===== src/rtl/vu_frame_scheduler.sv =====
// rtl/vu_frame_scheduler.sv - VU meter frame scheduler: per-frame level max, committed at v_sync
//
// Purpose:
//   Accepts audio level samples over a valid/ready handshake and keeps the
//   largest level seen during the current frame. At the start of vertical
//   sync the frame maximum and the peak-hold marker are committed together,
//   so the renderer never sees a change in the middle of a frame.
//
// Ports:
//   clock_i         pixel clock
//   reset_i         asynchronous, active-high reset
//   v_sync_i        vertical sync from vga_controller (active level V_POL)
//   sample_valid_i  level sample offered
//   sample_ready_o  sample accepted this cycle when valid is also high
//   sample_level_i  level sample (saturated to MAX_LEVEL)
//   level_out_o     committed bar level, stable for a whole frame
//   peak_out_o      committed peak-hold marker level
//   commit_o        one-cycle pulse on the cycle level/peak update
//
// Configuration:
//   VU_PEAK_HOLD_EN  defined: peak is held HOLD_FRAMES commits, then decays
//                    by DECAY_STEP per commit down to the current level.
//                    undefined: peak_out_o follows level_out_o on every commit.

module vu_frame_scheduler #(
  parameter int LVL_W       = 5,
  parameter int MAX_LEVEL   = 16,
  parameter int HOLD_FRAMES = 30,
  parameter int DECAY_STEP  = 1,
  parameter int V_POL       = 0
) (
  input  logic             clock_i,
  input  logic             reset_i,
  input  logic             v_sync_i,
  input  logic             sample_valid_i,
  output logic             sample_ready_o,
  input  logic [LVL_W-1:0] sample_level_i,
  output logic [LVL_W-1:0] level_out_o,
  output logic [LVL_W-1:0] peak_out_o,
  output logic             commit_o
);

  localparam logic [LVL_W-1:0] MaxLvl = LVL_W'(MAX_LEVEL);

  typedef enum logic [1:0] {
    S_WAIT   = 2'd0,
    S_ACCUM  = 2'd1,
    S_COMMIT = 2'd2
  } state_t;

  state_t           state_q;
  logic             vs_prev_q;
  logic             ready_q;
  logic             commit_q;
  logic [LVL_W-1:0] accum_q;
  logic [LVL_W-1:0] level_q;
  logic [LVL_W-1:0] peak_q;
  logic [LVL_W-1:0] peak_d;

  logic             vs_act;
  logic             frame_edge;
  logic             handshake;
  logic [LVL_W-1:0] sat_level;
  logic [LVL_W-1:0] accum_max;

  // Rising edge of the active sync level: a long sync pulse yields one edge.
  assign vs_act     = (v_sync_i == 1'(V_POL));
  assign frame_edge = vs_act & ~vs_prev_q;
  assign handshake  = sample_valid_i & ready_q;

  // Saturate before comparing so an oversized sample counts as MAX_LEVEL.
  assign sat_level = (sample_level_i > MaxLvl) ? MaxLvl : sample_level_i;
  assign accum_max = (sat_level > accum_q) ? sat_level : accum_q;

`ifdef VU_PEAK_HOLD_EN
  localparam int HOLD_W = (HOLD_FRAMES > 1) ? $clog2(HOLD_FRAMES + 1) : 1;
  localparam logic [LVL_W-1:0]  DecayStep = LVL_W'(DECAY_STEP);
  localparam logic [HOLD_W-1:0] HoldInit  = HOLD_W'(HOLD_FRAMES);

  logic [HOLD_W-1:0] hold_q;
  logic [HOLD_W-1:0] hold_d;
  logic [LVL_W-1:0]  decayed;

  // Decay saturates at zero, then is floored at the new level so the
  // marker never sits below the bar it is drawn over.
  assign decayed = (peak_q > DecayStep) ? (peak_q - DecayStep) : '0;

  always_comb begin
    peak_d = peak_q;
    hold_d = hold_q;
    if (accum_q >= peak_q) begin
      peak_d = accum_q;
      hold_d = HoldInit;
    end else if (hold_q != '0) begin
      hold_d = hold_q - HOLD_W'(1);
    end else begin
      peak_d = (decayed > accum_q) ? decayed : accum_q;
    end
  end

  always_ff @(posedge clock_i or posedge reset_i) begin
    if (reset_i) begin
      hold_q <= '0;
    end else if (state_q == S_COMMIT) begin
      hold_q <= hold_d;
    end
  end
`else
  assign peak_d = accum_q;

  // Hold/decay parameters only shape the peak-hold build.
  if (HOLD_FRAMES < 0 || DECAY_STEP < 0) begin : g_unused_hold_cfg
  end
`endif

  always_ff @(posedge clock_i or posedge reset_i) begin
    if (reset_i) begin
      state_q   <= S_WAIT;
      vs_prev_q <= 1'b0;
      ready_q   <= 1'b0;
      commit_q  <= 1'b0;
      accum_q   <= '0;
      level_q   <= '0;
      peak_q    <= '0;
    end else begin
      vs_prev_q <= vs_act;
      commit_q  <= 1'b0;
      case (state_q)
        S_WAIT: begin
          // Nothing is committed until one full frame has been observed.
          if (frame_edge) begin
            state_q <= S_ACCUM;
            accum_q <= '0;
            ready_q <= 1'b1;
          end
        end
        S_ACCUM: begin
          // A sample on the edge cycle still belongs to the closing frame.
          if (handshake) begin
            accum_q <= accum_max;
          end
          if (frame_edge) begin
            state_q <= S_COMMIT;
            ready_q <= 1'b0;
          end
        end
        S_COMMIT: begin
          level_q  <= accum_q;
          peak_q   <= peak_d;
          accum_q  <= '0;
          commit_q <= 1'b1;
          state_q  <= S_ACCUM;
          ready_q  <= 1'b1;
        end
        default: begin
          state_q <= S_WAIT;
          ready_q <= 1'b0;
        end
      endcase
    end
  end

  assign sample_ready_o = ready_q;
  assign level_out_o    = level_q;
  assign peak_out_o     = peak_q;
  assign commit_o       = commit_q;

endmodule

===== config.mk =====
export PLATFORM = ihp-sg13g2
export DESIGN_NAME = vu_frame_scheduler
export DESIGN_NICKNAME = d
export VERILOG_FILES = /design/src/rtl/vu_frame_scheduler.sv
export SDC_FILE = /design/constraint.sdc
export NUM_CORES = 1
export LEC_CHECK = 0
export BUFFER_PORTS_ARGS = -buffer_cell sg13g2_buf_4
export CAP_MARGIN = 20
export CORE_MARGIN = 20
export CORE_UTILIZATION = 30
export DETAILED_ROUTE_END_ITERATION = 12
export GPL_TIMING_DRIVEN = 0
export PLACE_DENSITY = 0.5
export SETUP_SLACK_MARGIN = 0.05
export SYNTH_ARGS = -nofsm -noshare
export SYNTH_HDL_FRONTEND = slang
export SYNTH_SLANG_ARGS = --single-unit
export TNS_END_PERCENT = 30

===== constraint.sdc =====
create_clock -name clock_i -period 1 [get_ports clock_i]
set_input_delay 0.2 -clock clock_i [delete_from_list [all_inputs] [get_ports clock_i]]
set_output_delay 0.2 -clock clock_i [all_outputs]
set_load 0.01 [all_outputs]

Yosys cells after proc, flatten, opt, wreduce, memory -nomap -nowiden
Cells that the tools add are included.
- reduce and logical (&&, ||, !) cells: 4
- mux-type cells: 12
- bitwise operators: 4
- equal/unequal tests: 6
- magnitude comparators: 2
- operators with widths (kind ; number):
    5-bit two-way mux ; 4
    5-bit case mux with 3 select lines ; 1
    2-bit != test (second input constant) ; 4
    2-bit case mux with 3 select lines ; 1
    5-bit greater-than comparator ; 1
    5-bit greater-than comparator (second input constant) ; 1
    2-bit two-way mux ; 2
    4-bit AND reduction ; 1
    1-bit two-way mux ; 3
    1-bit case mux with 3 select lines ; 1
    3-bit nonzero test ; 1
    1-bit bitwise AND ; 2
    2-bit by 1-bit == test with 1-bit output (second input constant) ; 1
    2-bit == test (second input constant) ; 1
    2-bit logical NOT ; 1
    1-bit inverter ; 2
    2-bit AND reduction ; 1
- word-level logic and storage cells: 34
- output and inout bits: 12
- bits in registers: 15

Logic depth before layout (Yosys ltp)
Gate-level depths: netlist (run 1).
- word-level depth: 6
- gate-level depth with buffers: 5
- depth with buffers taken out: 5

Worst setup path after synthesis (run 1)
OpenSTA, ideal clock, no wires.
- path kind: register to register
- start: register state_q[0]
- end: register accum_q[0]
- path slack: 105 ps
- data required time: 878 ps
- period minus slack after synthesis: 895 ps
- stages on the path, launching flop included: 6
- path buffers: 0
- data arrival time: 773 ps
- cells stage by stage: dfrbpq_1 -> inv_1 -> nor4_1 -> inv_2 -> a21oi_2 -> mux2_1
- cells in the longest elaborated chain, start to end: 3
- ends and longest elaborated chain (what ; line ; source):
    start, declared ; 51 ; state_t state_q;
    start signal, assigned ; 118 ; state_q <= S_WAIT;
    start signal, assigned ; 132 ; state_q <= S_ACCUM;
    start signal, assigned ; 143 ; state_q <= S_COMMIT;
    2-bit by 1-bit == test with 1-bit output (tied with other cells) ; 128 ; case (state_q)
    2-bit != test (no line) / 3-bit nonzero test (equally long branches) ; - ;
    4-bit AND reduction (no line) ; - ;
    end signal, assigned ; 140 ; accum_q <= accum_max;
    end, declared ; 55 ; logic [LVL_W-1:0] accum_q;
Several ways; a longest one is shown, not always the timed one.
A chain may end at the register's enable or synchronous reset.

Worst setup path in the final report (run 1)
- start: register accum_q[0]
- end: register accum_q[1]
- cells in the longest elaborated chain, start to end: 3
- ends and longest elaborated chain (what ; line ; source):
    5-bit greater-than comparator ; 73 ; assign accum_max = (sat_level > accum_q) ? sat_level : accum_q;
    2-bit != test (no line) ; - ;
    4-bit AND reduction (no line) ; - ;
No other way between the ends.

==> results of run 1 <==
-- placed cells by master, fill, tap and decap left out, types with 3 or more instances in the layout --
cell and count:
nand2b_1 4, buf_1 10, o21ai_1 6, inv_1 6
dfrbpq_1 12, nand2_1 4, nor2b_1 5, mux2_1 8
buf_4 20, buf_2 3, and2_1 3
-- cells in the mapped netlist --
library cell and count:
a21oi_2 2, dfrbpq_1 14, mux2_1 8, nand2_1 4, inv_1 6, and2_1 3
inv_8 1, o21ai_1 6, inv_2 1, nor2_1 2, nand3_1 1, buf_1 5
nand2b_1 4, xnor2_1 1, nor2b_1 5, a221oi_1 1, mux2_2 1, nor4_1 2
-- sequential cells by signal, indices dropped and copies added (netlist names) --
register	cells
vs_prev_q	1
peak_out_o	5
commit_o	1
accum_q	5
state_q	2
-- cells by family (layout without fill, tap and decap cells) --
family,Yosys count,in the layout
and+or+nand+nor,21,21
DFF,14,14
buffers and inverters,13,41
AOI/OAI and AO/OA,9,9
muxes,9,9
xor gates and xnor gates,1,1
-- routing by layer --
metal   vias up  routed length [µm]  part of all wire (%)
Metal3        4                1010                    49
Metal5        -                   0                     0
Metal4        0                  16                  0.78
Metal2      208                1030                    50
Metal1      283                   -                     -
-- per-stage QoR --
| stage | hold slack [ns] | worst slack [ns] | total power (µW) | utilization [%] |
|---|---|---|---|---|
| after floorplan | 0.231 | 0.105 | 1440 | - |
| after global placement | 0.237 | -0.0186 | 1760 | 39.7 |
| after detailed placement | 0.247 | -0.0196 | 1770 | 40.0 |
| after CTS | 0.144 | 0.0500 | 1960 | 41.7 |
| after global routing | 0.131 | -0.00621 | 2030 | 41.7 |
| final | 0.148 | 0.0539 | 1920 | 41.7 |
-- area by class of cell --
type	count	area [µm²]
fillers	243	2250
multi-input cells	40	472
clock buffers	3	27.2
plain buffers	5	36.3
inverters	8	58.1
repair buffers	25	327
flip-flops and latches	14	689
-- power groups by stage --
stage               Sequential, µW  Combinational (µW)  Clock [µW]
floorplan                     1130                 316           0
detailed placement            1140                 632           0
finish                        1120                 642         161
CTS                           1130                 661         169
global placement              1130                 624           0
global route                  1140                 703         189
-- worst min path at each step --
stage               startpoint    endpoint  slack (ns)  cells after the start
global placement     vs_prev_q  state_q[1]        0.24                      1
detailed placement   vs_prev_q  state_q[1]        0.25                      1
global route          v_sync_i   vs_prev_q        0.13                      2
CTS                   v_sync_i   vs_prev_q        0.14                      2
finish                v_sync_i   vs_prev_q        0.15                      2
floorplan            vs_prev_q  state_q[1]        0.23                      1
-- what timing repair did --
action	in CTS	in global routing
hold buffers	0	0
pin swaps	5	2
setup buffers	3	0
resized for setup	3	0
endpoints found under the setup margin	3	4
==> flow_summary.ini, run 1 <==
[status]
status = complete, no violations

[layout]
drive_above_1_share_pct = 32.6
fin_area_um2 = 1610
area_growth_pct = 29.7
layoutNonFillerInstCount = 95
antennaDiodeCount = 0
nets = 106

[grt]
top_usage_layer = Metal2
use_metal3_pct = 4.82
grtUsageTotal_pct = 2.83
grt_pass1_vias = 510
grt_max_degree = 9
grt_pass1_wl_um = 3240
gr-total-overflow = 0
grt_util_metal2_pct = 6.75
use_metal4_pct = 0
antenna_found_initial = 0

[timing]
worstMarginPinSlew_ns = 0.243
drv_fanout = 0
period_share_pct = 94.6
tns_ns = 0
rsz0062_at_grt = true
relSlewSlack_pct = 90.3
min_period_ns = 0.946
setup_viol = 0
clock.fmax_mhz = 1060
clock_skew_ns = 0.000265
hold_viol_final = 0
slew_viol_final = 0

[synthesis]
synth_area_leaders = dfrbpq_1 (55%), mux2_1 (12%), o21ai_1 (4.4%), nor2b_1 (3.7%), buf_1 (2.9%)
synthSimpleGateAreaFrac_pct = 14.8
syn_nets = 76
syn-instance-count = 67
yosysWarnings = 1
synth-compound-area-share_pct = 7.89
synth_top_area_share_pct = 55.3
synth_top_area_cell = dfrbpq_1
synthMuxAreaShare_pct = 13.3
synthXorXnorAreaFrac_pct = 1.17
synth_area_um2 = 1240
ys_ff_latch = 14
synth_comb_area_leader = simple AND/OR/NAND/NOR gates
synth_seq_area_share_pct = 55.3
avgSynthCellArea_um2 = 18.5
synth.distinct_cells = 18

[setup_path]
path_delay_family = compound AO/OA/AOI/OAI gates
crit_path_end = accum_q[1]
critPathMaxStageDelay_ns = 0.21
reg2reg_from = accum_q[0]
worst-setup-path-type = flop to flop
cp_cell_sequence = nand2b_1 > o21ai_1 > nand3_1 > a21oi_2 > mux2_1
path_max_fanout = 3
critPathArrivalTime_ns = 1.01
required_ns = 1.06
r2r_end = accum_q[1]
rrSetupSlack_ns = 0.05
cp-start-kind = flop
critPathSlowestCell = dfrbpq_1
crit_path_end_kind = flop
worst-path-stages = 5
crit_buf_inv = 0
cp-startpoint = accum_q[0]
reg2regPathDepth = 5

[placed_design]
placed_area_um2 = 1550
place_congestion = 0.493
dpl.cell_count = 89
io_buffers = 20

[clock_network]
clk_pin_slew_ns = 0.07
cts_tree = done
cts.sinks = 14
clock_path_buffers = 2
cts_max_level = 1
cts_root_buffer = buf_2
clk_latency_ns = 0.17
cts_buffers = 3

[power]
p_per_area_nw_per_um2 = 1190
p_seq_share_pct = 58.2
peakVddDrop_mv = 1.24
p_sw_share_pct = 22.2
p_leak_uw = 0.150
p_sw_uw = 427
pwr-share-clk_pct = 8.4
power_frac_comb_pct = 33.4
intPower_uw = 1500

[die]
dieArea_um2 = 10900
nWellTaps = 0
ios = 21
core-area_um2 = 3860
chipWidth_um = 104
rows = 16
start_util_pct = 32.1
die_h_um = 104

[drt]
ant_nets = 0
vias = 495
routed_wl_um = 2060
dr.pass1.iters = 4
drcViolationCount = 0
wl_per_cell_um = 21.7
drt_first_iter_violations = 19
vias_per_cell = 5.21

[min_path]
hp-class = primary input to flop

[flow_run]
cap_violations = 0
Power figures use the tool's default switching activity.
==> run 2, diff against run 1 <==
- GPL_TIMING_DRIVEN: 0 -> 1
- PLACE_DENSITY: 0.5 -> 0.48
==> run 2 against run 1 <==
Effect of this change:
- hold slack worse by 0.0082 ns
- via count is 3.6% higher
- clock-buffer cell count stayed put
- critical endpoint is now accum_q[2]
- largest power group unchanged
- highest routed layer unchanged
==> flow_summary.ini, run 2 (synthesis gave the netlist of run 1 again) <==
[timing]
rsz0062_at_grt = true
setup_viol = 0
clock_skew_ns = 0.00734
period_share_pct = 96.3
slew_viol_final = 0
relSlewSlack_pct = 91.5
drv_fanout = 0
worstMarginPinSlew_ns = 0.213
min_period_ns = 0.963
clock.fmax_mhz = 1040
layout_setup_ws_ns = 0.0372
hold_viol_final = 0

[clock_network]
cts_buffers = 3
cts.sinks = 14
hold_buffers = 0
cts_tree = done
clk_pin_slew_ns = 0.08
clock_path_buffers = 2
cts_root_buffer = buf_2
clk_latency_ns = 0.17
cts_max_level = 1

[drt]
ant_nets = 0
drcViolationCount = 0
vias = 513
routed_wl_um = 2110
vias_per_cell = 5.58
dr.pass1.iters = 4
wl_per_cell_um = 23.0
drt_first_iter_violations = 21

[placed_design]
dp_hpwl_um = 1740
io_buffers = 20
place_ws_ns = -0.0273
place_congestion = 0.492

[power]
p_per_area_nw_per_um2 = 1210
p_total_uw = 1910
peakVddDrop_mv = 5.99
p_leak_uw = 0.152

[grt]
grtUsageTotal_pct = 2.93
grt_max_degree = 9
gr-total-overflow = 0
antenna_found_initial = 0
grt_pass1_wl_um = 3440
grt_pass1_vias = 532

[die]
start_util_pct = 32.1
die_h_um = 104
ios = 21
nWellTaps = 0
chipWidth_um = 104
dieArea_um2 = 10900
core-area_um2 = 3860
rows = 16

[layout]
layout_common_cells = buf_4 (20), dfrbpq_1 (13), mux2_1 (8)
final_common_cell = buf_4
drive_above_1_share_pct = 32.6
antennaDiodeCount = 0
nets = 103
area_growth_pct = 27.0

[setup_path]
path_max_fanout = 3
cp-start-kind = flop
critPathArrivalTime_ns = 1.03
required_ns = 1.06
crit_path_end_kind = flop
worst-setup-path-type = flop to flop

[status]
status = complete, no violations

[flow_run]
cap_violations = 0

[min_path]
hp-class = primary input to flop
run 2: cell count changes in the layout (fill, tap and decap cells not counted):
cell,change
buf_1,-4
dfrbpq_1,+1
nor4_2,-1
nor4_1,+1
dfrbpq_2,-1
buf_2,+1
run 2: where the power goes:
group	internal, µW	total (µW)	switching [µW]
Sequential	1020	1110	87.4
Clock	60.5	168	108
Combinational	396	633	238
Total	1480	1910	433
run 2: area by class of cell:
cell class                 count  area, µm²
clock buffer                   3       27.2
sequential                    14        688
inverter                       8       58.1
multi-input combinational     40        461
timing repair buffer          27        343
fill                         244       2280
run 2: path summary, 6_finish.rpt:
kind	cells after the start	end	start	slack, ns
max	5	accum_q[2]	accum_q[2]	0.04
min in group asynchronous	2	peak_out_o[3]	reset_i	0.35
min	2	vs_prev_q	v_sync_i	0.14
max in group asynchronous	3	accum_q[0]	reset_i	0.43
max reg2reg	5	accum_q[2]	accum_q[2]	0.04
min reg2reg	1	state_q[1]	vs_prev_q	0.27
run 2: per-layer routing:
layer | wire length (µm) | GRT usage (%)
Metal2 | 1110 | 7.92
Metal3 | 989 | 4.29
Metal4 | 18 | 0
Metal5 | 0 | 0
run 2: worst max-delay path, stage by stage, from the launching register on:
cell,delay [ns]
dfrbpq_2,0.20
nand2b_1,0.10
o21ai_1,0.17
a21oi_2,0.10
a21oi_2,0.12
mux2_1,0.18
run 2: through the flow:
step	instance area [µm²]	utilization [%]	setup TNS [ns]	instances	hold slack (ns)
finish	1580	40.8	0	92	0.140
global route	1580	40.8	-0.121	92	0.128
CTS	1570	40.6	0	91	0.136
detailed placement	1540	39.9	-0.0673	88	0.242
global placement	1540	39.9	0	88	0.236
floorplan	1240	-	0	67	0.231
run 2: what timing repair did:
item / CTS / global route
gates resized for setup: 0 / 1
setup buffers: 0 / 1
setup endpoints to repair: 3 / 4
pin swaps: 0 / 3
cloned: 0 / 0
==> run 3, diff against run 2 <==
- ABC_AREA: unset -> 1
- PLACE_DENSITY: 0.48 -> 0.47
==> run 3 against run 2 <==
Effect of this change:
- clock skew shrank 0.0023 ns
- non-clock buffer count grew 5
- critical path depth grew 6
- final cell count grew 26%
- fmax grew 2.6%
- clock power shrank 5%
- final area grew 10%
- critical path type unchanged
- critical endpoint is now accum_q[3]
- highest routed layer unchanged
==> flow_summary.ini, run 3 <==
[status]
status = complete, no violations

[synthesis]
syn_nets = 95
ys_ff_latch = 14
synth_top_area_cell = dfrbpq_1
synth.distinct_cells = 18
syn-instance-count = 86
synth_seq_area_share_pct = 52.2
yosysWarnings = 1
synth_common_cells = nand2_1 (20), dfrbpq_1 (14), nor2_1 (9)
yosysMostFrequentCell = nand2_1
synth_area_leaders = dfrbpq_1 (52%), nand2_1 (11%), nand2_2 (6.6%), nor2_1 (5.0%), nand3_1 (4.1%)
synth_top_area_share_pct = 52.2
synth_area_um2 = 1310
avgSynthCellArea_um2 = 15.3
synth_top_flop_cell = dfrbpq_1

[setup_path]
critPathMaxStageDelay_ns = 0.23
crit_buf_inv = 1
critPathArrivalTime_ns = 1.00
cp_cell_sequence = inv_4 > nand2_1 > nand2_1 > nand2_1 > nor2b_2 > nand2_2 > nand2_2 > nand2_2 > nand2_2 > nand2_2 > nand2_2
worst-setup-path-type = flop to flop
path_delay_family = simple AND/OR/NAND/NOR gates
required_ns = 1.06
cp-start-kind = flop
path_common_cell = nand2_2
crit_path_end_kind = flop
path_max_fanout = 5
critPathSlowestCell = dfrbpq_2

[die]
ios = 21
dieArea_um2 = 11300
nWellTaps = 0
die_h_um = 106
core-area_um2 = 3980
start_util_pct = 33.0
chipWidth_um = 106
rows = 16

[layout]
final_common_cell = buf_4
utilization_pct = 43.6
drive_above_1_share_pct = 45.7
area_growth_pct = 32.0
num-fill-cells = 260
antennaDiodeCount = 0
layout_common_cells = buf_4 (20), nand2_2 (17), dfrbpq_1 (12)
nets = 127

[clock_network]
cts_max_level = 1
cts_buffers = 3
clk_pin_slew_ns = 0.07
cts_tree = done
clock_path_buffers = 2
clk_latency_ns = 0.17
cts_root_buffer = buf_2
cts.sinks = 14
hold_buffers = 0

[power]
p_total_uw = 2100
p_per_area_nw_per_um2 = 1210
p_leak_uw = 0.149
peakVddDrop_mv = 7.07

[timing]
setup_viol = 0
tns_ns = 0
min_period_ns = 0.938
hold_viol_final = 0
worstMarginPinSlew_ns = 0.155
period_share_pct = 93.8
slew_viol_final = 0
clock.fmax_mhz = 1070
rsz0062_at_grt = true
drv_fanout = 0
relSlewSlack_pct = 93.8
clock_skew_ns = 0.00501
hold_slack_ns = 0.149

[grt]
use_metal4_pct = 0
antenna_found_initial = 0
top_usage_layer = Metal2
grt_max_degree = 9
use_metal3_pct = 5.23
grt_pass1_wl_um = 3870
grtUsageTotal_pct = 3.20
grt_util_metal2_pct = 7.91
gr-total-overflow = 0
grt_pass1_vias = 638

[flow_run]
cap_violations = 0

[drt]
wl_per_cell_um = 20.4
vias = 569
vias_per_cell = 4.91
ant_nets = 0
drcViolationCount = 0
dr.pass1.iters = 3
drt_first_iter_violations = 33
routed_wl_um = 2360

[min_path]
hp-class = primary input to flop

[placed_design]
place_congestion = 0.474
io_buffers = 20
dp_hpwl_um = 1940
-- run 3: final timing paths --
| kind | startpoint | endpoint | slack, ns | cells past startpoint |
|---|---|---|---|---|
| max reg2reg | accum_q[3] | accum_q[3] | 0.06 | 11 |
| max in group asynchronous | reset_i | accum_q[4] | 0.54 | 3 |
| min reg2reg | vs_prev_q | state_q[1] | 0.27 | 1 |
| max | accum_q[3] | accum_q[3] | 0.06 | 11 |
| min in group asynchronous | reset_i | commit_o | 0.24 | 2 |
| min | v_sync_i | vs_prev_q | 0.15 | 2 |
-- run 3: through the flow --
stage	std cells	cell area, µm²	setup WS, ns
after floorplan	86	1310	0.147
after global placement	111	1650	-0.0349
after detailed placement	111	1650	-0.0247
after CTS	114	1670	0.0517
after global routing	116	1730	-0.0260
final	116	1730	0.0618
-- run 3: per-layer routing --
| metal | part of all wire [%] | up-vias | routed length [µm] |
|---|---|---|---|
| Metal1 | - | 334 | - |
| Metal3 | 46 | 2 | 1090 |
| Metal2 | 53 | 233 | 1260 |
| Metal4 | 0.25 | 0 | 6 |
| Metal5 | 0 | - | 0 |
-- run 3: power by group --
part           internal, µW  switching, µW  total (µW)
clock network          60.3           99.7         160
logic                   404            379         783
registers              1040            120        1160
total                  1500            599        2100
-- run 3: layout make-up --
type	count	area (µm²)	area share, %
clock buffer	3	27.2	1.57
sequential	14	689	39.7
inverter	9	74.4	4.29
timing repair buffer	32	383	22.1
multi-input combinational	58	561	32.3
-- run 3: kinds of logic (layout without fill, tap and decap cells) --
family                    after synthesis  after routing  synth area share [%]
and+or+nand+nor                        50             50                  32.6
AOI/OAI and AO/OA                       5              5                  3.45
xor gates and xnor gates                1              1                  1.10
DFF                                    14             14                  52.2
muxes                                   2              2                  2.76
buffers and inverters                  14             44                  7.87
-- run 3: repair_timing --
action                                  in CTS  in global routing
endpoints found under the setup margin       4                  5
pin swaps                                    1                  3
resized for setup                            1                 14
cloned                                       0                  0
endpoints found under the hold margin        0                  0
setup buffers                                0                  2
